===== src/rtl/safe_pkg.sv =====
`default_nettype none
// ============================================================================
//  Module      : safe_pkg
//  Description : Shared types, constants and helpers for the safe game
//                controller: game state enum, digit/code types, scoring
//                length and small arithmetic helpers.
//  Revision    : 1.0 - initial release
// ============================================================================
package safe_pkg;

    // One combination digit; values above 9 are legal and compared raw
    typedef logic [3:0] digit_t;

    // Four-digit code, index [3] is the leftmost digit
    typedef digit_t [3:0] code_t;

    // Top-level game states
    typedef enum logic [2:0] {
        ST_IDLE  = 3'd0,
        ST_PLAY  = 3'd1,
        ST_SCORE = 3'd2,
        ST_WIN   = 3'd3,
        ST_LOSE  = 3'd4
    } state_t;

    // Number of clock cycles spent scoring one guess
    localparam int SCORE_CYCLES = 5;

    // Population count of a 4-bit mask, returned at counter width
    function automatic logic [3:0] count_ones(input logic [3:0] v);
        return {3'b000, v[0]} + {3'b000, v[1]} + {3'b000, v[2]} + {3'b000, v[3]};
    endfunction

    // Two-digit BCD increment that saturates at 99
    function automatic logic [7:0] bcd_inc(input logic [7:0] v);
        logic [7:0] r;
        if (v == 8'h99) begin
            r = v;
        end else if (v[3:0] >= 4'd9) begin
            r = {v[7:4] + 4'd1, 4'd0};
        end else begin
            r = {v[7:4], v[3:0] + 4'd1};
        end
        return r;
    endfunction

endpackage
`default_nettype wire


===== src/rtl/safe_score.sv =====
`default_nettype none
// ============================================================================
//  Module      : safe_score
//  Description : Multi-cycle guess scorer. A start pulse begins a fixed-length
//                run: step 0 marks exact matches, steps 1..4 resolve guess
//                positions 3..0 against unused non-exact secret digits. done
//                pulses on the last step with the final counts presented
//                combinationally so the caller can capture them on that edge.
//  Revision    : 1.0 - initial release
// ============================================================================
module safe_score
    import safe_pkg::*;
(
    input  logic       clk,
    input  logic       reset,
    input  logic       start,
    input  code_t      secret,
    input  code_t      guess,
    output logic       done,
    output logic [3:0] correct,
    output logic [3:0] misplaced
);

    localparam logic [2:0] LAST_STEP = 3'(SCORE_CYCLES - 1);

    logic       running;
    logic [2:0] step;
    logic [3:0] exact;
    logic [3:0] used;
    logic [3:0] correct_cnt;
    logic [3:0] misplaced_cnt;

    logic [3:0] exact_now;
    logic [1:0] pos;
    logic       hit;
    logic [1:0] hit_idx;

    // Position-wise equality of guess and secret digits
    for (genvar i = 0; i < 4; i++) begin : g_exact
        assign exact_now[i] = (secret[i] == guess[i]);
    end

    // Steps 1..4 walk guess positions from leftmost (3) to rightmost (0)
    always_comb begin
        pos = 2'(3'd4 - step);
    end

    // Find the lowest-index secret digit still free to pair with this position
    always_comb begin
        hit     = 1'b0;
        hit_idx = 2'd0;
        if (running && (step != 3'd0) && !exact[pos]) begin
            for (int j = 0; j < 4; j++) begin
                if (!hit && !exact[j] && !used[j] && (secret[j] == guess[pos])) begin
                    hit     = 1'b1;
                    hit_idx = 2'(j);
                end
            end
        end
    end

    assign done      = running && (step == LAST_STEP);
    assign correct   = correct_cnt;
    // Include the final step's match so results are complete while done is high
    assign misplaced = misplaced_cnt + {3'b000, hit};

    // Step sequencer and scoring registers
    always_ff @(posedge clk or posedge reset) begin
        if (reset) begin
            running       <= 1'b0;
            step          <= 3'd0;
            exact         <= 4'd0;
            used          <= 4'd0;
            correct_cnt   <= 4'd0;
            misplaced_cnt <= 4'd0;
        end else if (start) begin
            running       <= 1'b1;
            step          <= 3'd0;
            exact         <= 4'd0;
            used          <= 4'd0;
            correct_cnt   <= 4'd0;
            misplaced_cnt <= 4'd0;
        end else if (running) begin
            if (step == 3'd0) begin
                exact       <= exact_now;
                correct_cnt <= count_ones(exact_now);
            end else if (hit) begin
                used[hit_idx] <= 1'b1;
                misplaced_cnt <= misplaced_cnt + 4'd1;
            end
            if (done) begin
                running <= 1'b0;
            end else begin
                step <= step + 3'd1;
            end
        end
    end

endmodule
`default_nettype wire


===== src/rtl/safe_game_ctrl.sv =====
`default_nettype none
// ============================================================================
//  Module      : safe_game_ctrl
//  Description : Code-breaking safe game controller. Detects rising edges of
//                enter and secret_load, sequences IDLE/PLAY/SCORE/WIN/LOSE,
//                keeps the BCD try counter and publishes score results.
//  Revision    : 1.0 - initial release
// ============================================================================
module safe_game_ctrl
    import safe_pkg::*;
#(
    parameter int MAX_TRIES = 10
)
(
    input  logic            clk,
    input  logic            reset,
    input  logic [3:0][3:0] secret,
    input  logic            secret_load,
    input  logic [3:0][3:0] guess,
    input  logic            enter,
    output logic [3:0][3:0] guess_q,
    output logic [3:0]      nCorrect,
    output logic [3:0]      nMisplaced,
    output logic [1:0][3:0] tries,
    output logic            win,
    output logic            lose,
    output logic            busy
);

    // Try limit expressed in the same BCD form as the counter
    localparam logic [7:0] MAX_BCD = {4'(MAX_TRIES / 10), 4'(MAX_TRIES % 10)};

    state_t     state;
    state_t     state_next;

    logic       enter_q;
    logic       load_q;
    logic       enter_edge;
    logic       load_edge;
    code_t      secret_q;

    logic       do_load;
    logic       do_enter;

    logic       score_done;
    logic [3:0] score_correct;
    logic [3:0] score_misplaced;
    logic [7:0] tries_inc;

    assign enter_edge = enter & ~enter_q;
    assign load_edge  = secret_load & ~load_q;
    assign tries_inc  = bcd_inc(tries);

    assign win  = (state == ST_WIN);
    assign lose = (state == ST_LOSE);
    assign busy = (state == ST_SCORE);

    safe_score u_score (
        .clk       (clk),
        .reset     (reset),
        .start     (do_enter),
        .secret    (secret_q),
        .guess     (guess_q),
        .done      (score_done),
        .correct   (score_correct),
        .misplaced (score_misplaced)
    );

    // Game state register
    always_ff @(posedge clk or posedge reset) begin
        if (reset) begin
            state <= ST_IDLE;
        end else begin
            state <= state_next;
        end
    end

    // Next-state logic; edges that the current state does not accept are dropped
    always_comb begin
        state_next = state;
        do_load    = 1'b0;
        do_enter   = 1'b0;
        case (state)
            ST_IDLE, ST_WIN, ST_LOSE: begin
                if (load_edge) begin
                    do_load    = 1'b1;
                    state_next = ST_PLAY;
                end
            end
            ST_PLAY: begin
                if (enter_edge) begin
                    do_enter   = 1'b1;
                    state_next = ST_SCORE;
                end
            end
            ST_SCORE: begin
                if (score_done) begin
                    if (score_correct == 4'd4) begin
                        state_next = ST_WIN;
                    end else if (tries_inc == MAX_BCD) begin
                        state_next = ST_LOSE;
                    end else begin
                        state_next = ST_PLAY;
                    end
                end
            end
            default: begin
                state_next = ST_IDLE;
            end
        endcase
    end

    // Edge-detect history, secret/guess capture, counter and result registers
    always_ff @(posedge clk or posedge reset) begin
        if (reset) begin
            enter_q    <= 1'b0;
            load_q     <= 1'b0;
            secret_q   <= '0;
            guess_q    <= '0;
            nCorrect   <= 4'd0;
            nMisplaced <= 4'd0;
            tries      <= '0;
        end else begin
            enter_q <= enter;
            load_q  <= secret_load;
            if (do_load) begin
                secret_q   <= secret;
                guess_q    <= '0;
                nCorrect   <= 4'd0;
                nMisplaced <= 4'd0;
                tries      <= '0;
            end
            if (do_enter) begin
                guess_q <= guess;
            end
            if ((state == ST_SCORE) && score_done) begin
                nCorrect   <= score_correct;
                nMisplaced <= score_misplaced;
                tries      <= tries_inc;
            end
        end
    end

endmodule
`default_nettype wire


===== config.mk =====
export PLATFORM = asap7
export DESIGN_NAME = safe_game_ctrl
export DESIGN_NICKNAME = d
export VERILOG_FILES = /design/src/rtl/safe_pkg.sv /design/src/rtl/safe_score.sv /design/src/rtl/safe_game_ctrl.sv
export SDC_FILE = /design/constraint.sdc
export NUM_CORES = 1
export LEC_CHECK = 0
export ABC_AREA = 1
export BUFFER_PORTS_ARGS = -buffer_cell BUFx2_ASAP7_75t_R
export CAP_MARGIN = 10
export CORE_ASPECT_RATIO = 1.75
export CORE_MARGIN = 1
export CORE_UTILIZATION = 40
export CORNER = TC
export CTS_BUF_LIST = BUFx4_ASAP7_75t_R BUFx8_ASAP7_75t_R BUFx16f_ASAP7_75t_R
export DETAILED_ROUTE_END_ITERATION = 12
export PLACE_DENSITY = 0.71
export SKIP_LAST_GASP = 1
export SLEW_MARGIN = 20
export SYNTH_ARGS = -nofsm -noshare
export SYNTH_HDL_FRONTEND = slang
export SYNTH_HIERARCHICAL = 1
export SYNTH_MINIMUM_KEEP_SIZE = 0
export SYNTH_SLANG_ARGS = --single-unit

===== constraint.sdc =====
# times in ps, capacitances in fF
create_clock -name clk -period 1160 [get_ports clk]
set_input_delay 58 -clock clk [delete_from_list [all_inputs] [get_ports clk]]
set_output_delay 58 -clock clk [all_outputs]
set_load 3 [all_outputs]

==> results of run 1 <==
[power breakdown]
part           total [mW]  internal [mW]  switching [mW]
Combinational       0.275          0.114           0.161
Clock              0.0471         0.0194          0.0277
Sequential          0.120         0.0959          0.0238
Total               0.442          0.229           0.213
[worst max path at each step]
stage / from / endpoint / slack [ps] / cells past startpoint
after floorplan: state[2]$_DFFE_PP0P_ / u_score/correct[2]$_DFFE_PP0P_ / 770 / 11
after global placement: u_score/step[0]$_DFFE_PP0P_ / nMisplaced[2]$_DFFE_PP0P_ / 671 / 13
after detailed placement: u_score/step[0]$_DFFE_PP0P_ / nMisplaced[2]$_DFFE_PP0P_ / 661 / 13
after CTS: u_score/step[0]$_DFFE_PP0P_ / nMisplaced[2]$_DFFE_PP0P_ / 655 / 13
after global routing: u_score/step[0]$_DFFE_PP0P_ / nMisplaced[2]$_DFFE_PP0P_ / 637 / 13
final: u_score/step[0]$_DFFE_PP0P_ / nMisplaced[2]$_DFFE_PP0P_ / 651 / 11
[cells by family after synthesis]
family	after synthesis	share of synthesized area
buf+inv	135	0.1045
fa+ha+maj	1	0.002825
other cells	3	0.001816
compound gates	120	0.2008
flops	72	0.3777
xor+xnor	32	0.07183
simple gates	167	0.2405
[final cells by class]
class | count | area (um2)
Fill cell | 934 | 93.41
Multi-Input combinational cell | 320 | 37.28
Tap cell | 130 | 3.791
Clock buffer | 10 | 1.094
Inverter | 117 | 5.293
Tie cell | 73 | 3.193
Sequential cell | 72 | 27.29
Clock inverter | 6 | 0.5249
Timing Repair Buffer | 73 | 5.336
[sequential cells by signal (all words and copies together) (netlist names), 4 cells and up]
| name | count |
|---|---|
| guess_q | 16 |
| secret_q | 16 |
| tries | 8 |
| nCorrect | 4 |
| nMisplaced | 4 |
| u_score/exact | 4 |
| u_score/misplaced_cnt | 4 |
| u_score/used | 4 |
[cell usage after synthesis]
library cell and count:
OR3x1 5, XOR2x1 4, AO21x1 8, AO32x1 2, AOI21x1 21, AND4x1 3, NAND3x1 14, NOR2x2 10
OAI22x1 6, INVx3 2, FAx1 1, DFFASRHQNx1 72, INVx1 108, AOI22x1 3, OAI21x1 27, XOR2x2 14
BUFx3 4, AO22x2 20, BUFx12f 3, NAND2x2 6, TIELOx1 1, XNOR2x2 14, AO22x1 13, INVx2 7
NAND2x1 61, BUFx2 6, AND2x4 3, BUFx4f 1, NOR2x1 34, OA21x2 20, AND3x1 7, TIEHIx1 2
NOR3x1 8, BUFx6f 4, OR4x1 1, AND2x2 15
[worst register-to-register path, stage delays in order, from the launching register on]
cell,delay (ps)
DFFASRHQNx1,149
NAND2x1,69
OAI21x1,33
NOR2x1,31
XOR2x2,42
NOR2x1,16
NAND2x1,19
NAND2x1,21
OAI21x1,32
NOR2x2,23
XOR2x2,36
AO22x2,21
[layer usage]
metal | global-route usage | wire, um | vias to the layer above
M1 | - | - | 1853
M2 | 0.1292 | 422 | 2548
M3 | 0.1726 | 797 | 183
M4 | 0.01683 | 77 | 50
M5 | 0.02668 | 65 | 0
M6 | 0 | 0 | 0
M7 | 0 | 0 | -
[through the flow]
| stage | utilization | setup WS (ps) |
|---|---|---|
| floorplan | - | 769.7 |
| global placement | 0.4629 | 670.9 |
| detailed placement | 0.4629 | 660.9 |
| CTS | 0.4729 | 655.2 |
| global route | 0.4729 | 637.4 |
| finish | 0.4729 | 651.1 |
[timing repair]
action                    CTS  global route
hold endpoints to repair    2             0
gates resized for setup     0             0
hold buffers                2             0
==> results.toml, run 1 <==
[status]
outcome = "completed"

[sta]
rsz0062_at_grt = "false"
final-setup-viol-count = 0
finalHoldViolCount = 0
finalCriticalPeriod_ps = 508.9
worst_hold_slack_ps = 11.36
fmax_mhz = 1965
max_slew_margin = 0.2252
finalMaxSlewViolations = 0
finClkSkew_ps = 4.186
setup_tns_ps = 0
worst_slew_pin_slew_ps = 247.9
timing.final.crit_share = 0.4387

[synthesis]
synth_area_um2 = 72.26
yosys_warnings = 33
yosysTopAreaCellShare = 0.3777
postSynthRegisterBits = 72
synthCells = 530
syn-mean-instance-area_um2 = 0.1363
yosysTopAreaCell = "DFFASRHQNx1"
ys_types = 36
ys_seq_area_frac = 0.3777
synth.area.top_cells = "DFFASRHQNx1 (38%), NAND2x1 (7.4%), INVx1 (6.5%)"

[min_path]
hold_end = "guess_q[0]$_DFFE_PP0P_"
hold_start = "guess[0]"
min_path_type = "input port to register"
holdPathStages = 2

[clock_network]
numCtsBuffers = 9
cts_root_buf = "BUFx4"
h-tree-depth = 3
clk_pin_slew_worst_paths_ps = 25
clk_path_buf_depth = 2
tritoncts = "built"
clkLatencyLatePin_ps = 64
cts_sinks = 72
post-cts-setup-buffers = 0

[global_routing]
grt_max_degree = 54
overflow = 0
grt.total_usage = 0.07196
grt_pass1_wl_um = 2225
grt_pass1_vias = 4635

[placed_design]
portBuffers = 70
finalWeightedCongestion = 0.5623
hpwl_um = 1145
dpl_cell_area_um2 = 82.04
dp_cells = 783

[worst_setup_path]
reg2reg_slack_ps = 651
path_class = "register to register"
cpPeakStageDelay_ps = 149
arrival_ps = 556
cpMostUsedCell = "NAND2x1"
crit_chain = "NAND2x1, OAI21x1, NOR2x1, XOR2x2, NOR2x1, NAND2x1, NAND2x1, OAI21x1, NOR2x2, XOR2x2, AO22x2"
crit_path_end_kind = "register"
critPathLaunchType = "register"
reg2reg_depth = 11
crit_buf_inv = 0
reg2reg_from = "u_score/step[0]$_DFFE_PP0P_"
cp_max_fo = 18
cp_slowest_cell = "DFFASRHQNx1"
critPathTopFamily = "simple AND/OR/NAND/NOR gates"
timing.rr.end = "nMisplaced[2]$_DFFE_PP0P_"
required_ps = 1207

[power_and_ir_drop]
finalPower_mw = 0.4422
vdd_drop_max_uv = 1364
p_per_area_nw_per_um2 = 5277
power_leakage_nw = 57.20

[die]
row_count = 65
pin_count = 71
start_util = 0.4077
die_h_um = 19.78
core_area_um2 = 177.2
die-area_um2 = 240.5
die-width_um = 12.16

[drt]
wl_per_cell_um = 1.702
drc = 0
drt_iter0_drc = 39
viasPerCell = 5.785
dr.pass1.iters = 4
postRouteAntennaNets = 0
vias = 4634
routed_wirelength_um = 1363

[cells_and_area]
final_common_cell = "INVx1"
nets = 703
antenna-diode-count = 0
layout_common_cells = "INVx1 (107), DFFASRHQNx1 (72), TIEHIx1 (72), BUFx2 (72), NAND2x1 (61)"
fin_area_um2 = 83.81
drive_above_1_share = 0.2996
stdcell_count = 801
syn_to_final_growth_pct = 15.98

[flow_run]
cap_violations = 0
Note: power is estimated with default switching activity, not from simulation.
==> run 2: changes to the inputs <==
Clock period 1160 ps to 470 ps, I/O delays scaled along.
==> results.toml, run 2 (synthesis gave the netlist of run 1 again) <==
[status]
outcome = "completed"

[cells_and_area]
post-route-util = 0.5070
syn_to_final_growth_pct = 24.36
drive_above_1_share = 0.3708
final_common_cell = "BUFx2"
fillers = 931
largestRegisters = "guess_q: 16 flops, secret_q: 16 flops, tries: 8 flops"
antenna-diode-count = 0
nets = 779
layout_common_cells = "BUFx2 (142), INVx1 (107), DFFASRHQNx1 (72), TIEHIx1 (72), NAND2x1 (61)"
stdcell_count = 877

[drt]
drt_iter0_drc = 45
routed_wirelength_um = 1451
postRouteAntennaNets = 0
vias = 4990
dr.pass1.iters = 3
drc = 0
wl_per_cell_um = 1.655
viasPerCell = 5.690

[sta]
max_slew_margin = 0.4845
worst_slew_pin_slew_ps = 165.0
finalCriticalPeriod_ps = 449.2
finalWorstSetupSlack_ps = 20.75
rsz0062_at_grt = "false"
final-setup-viol-count = 0
setup_tns_ps = 0
fmax_mhz = 2226
timing.final.crit_share = 0.9558
finClkSkew_ps = 4.387
finalHoldViolCount = 0
finalMaxSlewViolations = 0

[worst_setup_path]
crit_path_end_kind = "register"
timing.rr.end = "nMisplaced[2]$_DFFE_PP0P_"
crit_chain = "BUFx3, NAND2x1, OAI22x1, NOR2x1, XOR2x2, NOR2x1, NAND2x1, NAND2x1, OAI21x1, NOR2x2, XOR2x2, AO22x2"
path_class = "register to register"
arrival_ps = 496
startpoint = "u_score/step[0]$_DFFE_PP0P_"
cp-endpoint = "nMisplaced[2]$_DFFE_PP0P_"
cp_max_fo = 12
cp_slowest_cell = "DFFASRHQNx1"
reg2reg_from = "u_score/step[0]$_DFFE_PP0P_"
cpPeakStageDelay_ps = 97
critPathLaunchType = "register"
reg2reg_depth = 12
reg2reg_slack_ps = 21
required_ps = 516
cpMostUsedCell = "NAND2x1"

[placed_design]
finalWeightedCongestion = 0.5513
dp_cells = 787
portBuffers = 70
place_ws_ps = 30.18
hpwl_um = 1181

[clock_network]
cts_sinks = 72
h-tree-depth = 3
numCtsBuffers = 9
clk_pin_slew_worst_paths_ps = 23
clk_path_buf_depth = 2
post-cts-setup-buffers = 0
tritoncts = "built"
cts_root_buf = "BUFx4"
clkLatencyLatePin_ps = 64

[die]
start_util = 0.4077
die-width_um = 12.16
die-area_um2 = 240.5
core_area_um2 = 177.2
die_h_um = 19.78
row_count = 65
pin_count = 71

[global_routing]
overflow = 0
grt_pass1_vias = 5132
grt_max_degree = 54
grt_pass1_wl_um = 2387
grt.total_usage = 0.07653

[power_and_ir_drop]
power_leakage_nw = 63.39
finalPower_mw = 1.111
vdd_drop_max_uv = 3821
p_per_area_nw_per_um2 = 12360

[min_path]
min_path_type = "input port to asynchronous set/reset pin"

[flow_run]
cap_violations = 0
[run 2: cell types whose count changed in the layout (fill, tap and decap cells not counted)]
cell     delta
INVx2       -1
INVx3       +3
BUFx8       +1
INVx6       -1
BUFx12f     +1
BUFx3       +4
INVx5       -2
BUFx2      +70
BUFx16f     +1
[run 2: final cells by class]
| class | instances | area, um2 | share of cell area |
|---|---|---|---|
| Multi-Input combinational cell | 320 | 37.28 | 0.4149 |
| Tie cell | 73 | 3.193 | 0.03553 |
| Clock buffer | 11 | 1.268 | 0.01412 |
| Clock inverter | 5 | 0.3645 | 0.004056 |
| Tap cell | 130 | 3.791 | 0.04219 |
| Inverter | 117 | 5.293 | 0.05890 |
| Timing Repair Buffer | 149 | 11.37 | 0.1266 |
| Sequential cell | 72 | 27.29 | 0.3037 |
[run 2: metal layers]
layer / track usage / vias to the layer above / wire length [um]
M7: 0 / - / 0
M6: 0 / 0 / 0
M5: 0.02179 / 0 / 57
M4: 0.01997 / 51 / 73
M3: 0.1891 / 186 / 867
M2: 0.1347 / 2745 / 453
M1: - / 2008 / -
[run 2: critical path, delay by kind of cell (launching register included)]
family / cells / cell delay (ps)
xor gates and xnor gates: 2 / 76
and+or+nand+nor: 6 / 127
DFF: 1 / 97
buffers and inverters: 1 / 52
AOI/OAI and AO/OA: 3 / 74
[run 2: per-stage QoR]
stage,cell area (um2),hold slack [ps]
final,89.86,0.9479
after global routing,89.86,0.2559
after CTS,89.20,10.76
after detailed placement,82.39,33.16
after global placement,82.39,33.04
after floorplan,75.32,13.12
[run 2: what timing repair did]
item	in CTS	in global routing
endpoints found under the setup margin	0	0
hold buffers	71	1
endpoints found under the hold margin	46	8
gates resized for setup	0	0
[run 2: worst min-delay path by stage]
stage | start | to | slack [ps] | depth (start not counted)
after CTS | guess[14] | guess_q[14]$_DFFE_PP0P_ | 11 | 4
after detailed placement | enter | enter_q$_DFF_PP0_ | 33 | 1
final | reset | nMisplaced[0]$_DFFE_PP0P_ | 0.9 | 4
after global placement | secret_load | load_q$_DFF_PP0_ | 33 | 1
after global routing | reset | nMisplaced[2]$_DFFE_PP0P_ | 0.3 | 4
after floorplan | enter | enter_q$_DFF_PP0_ | 13 | 0
[run 2: report_power, final]
group / internal [mW] / total [mW] / switching (mW)
Sequential: 0.237 / 0.284 / 0.0473
Combinational: 0.293 / 0.710 / 0.416
Clock: 0.0528 / 0.117 / 0.0646
Total: 0.583 / 1.11 / 0.528
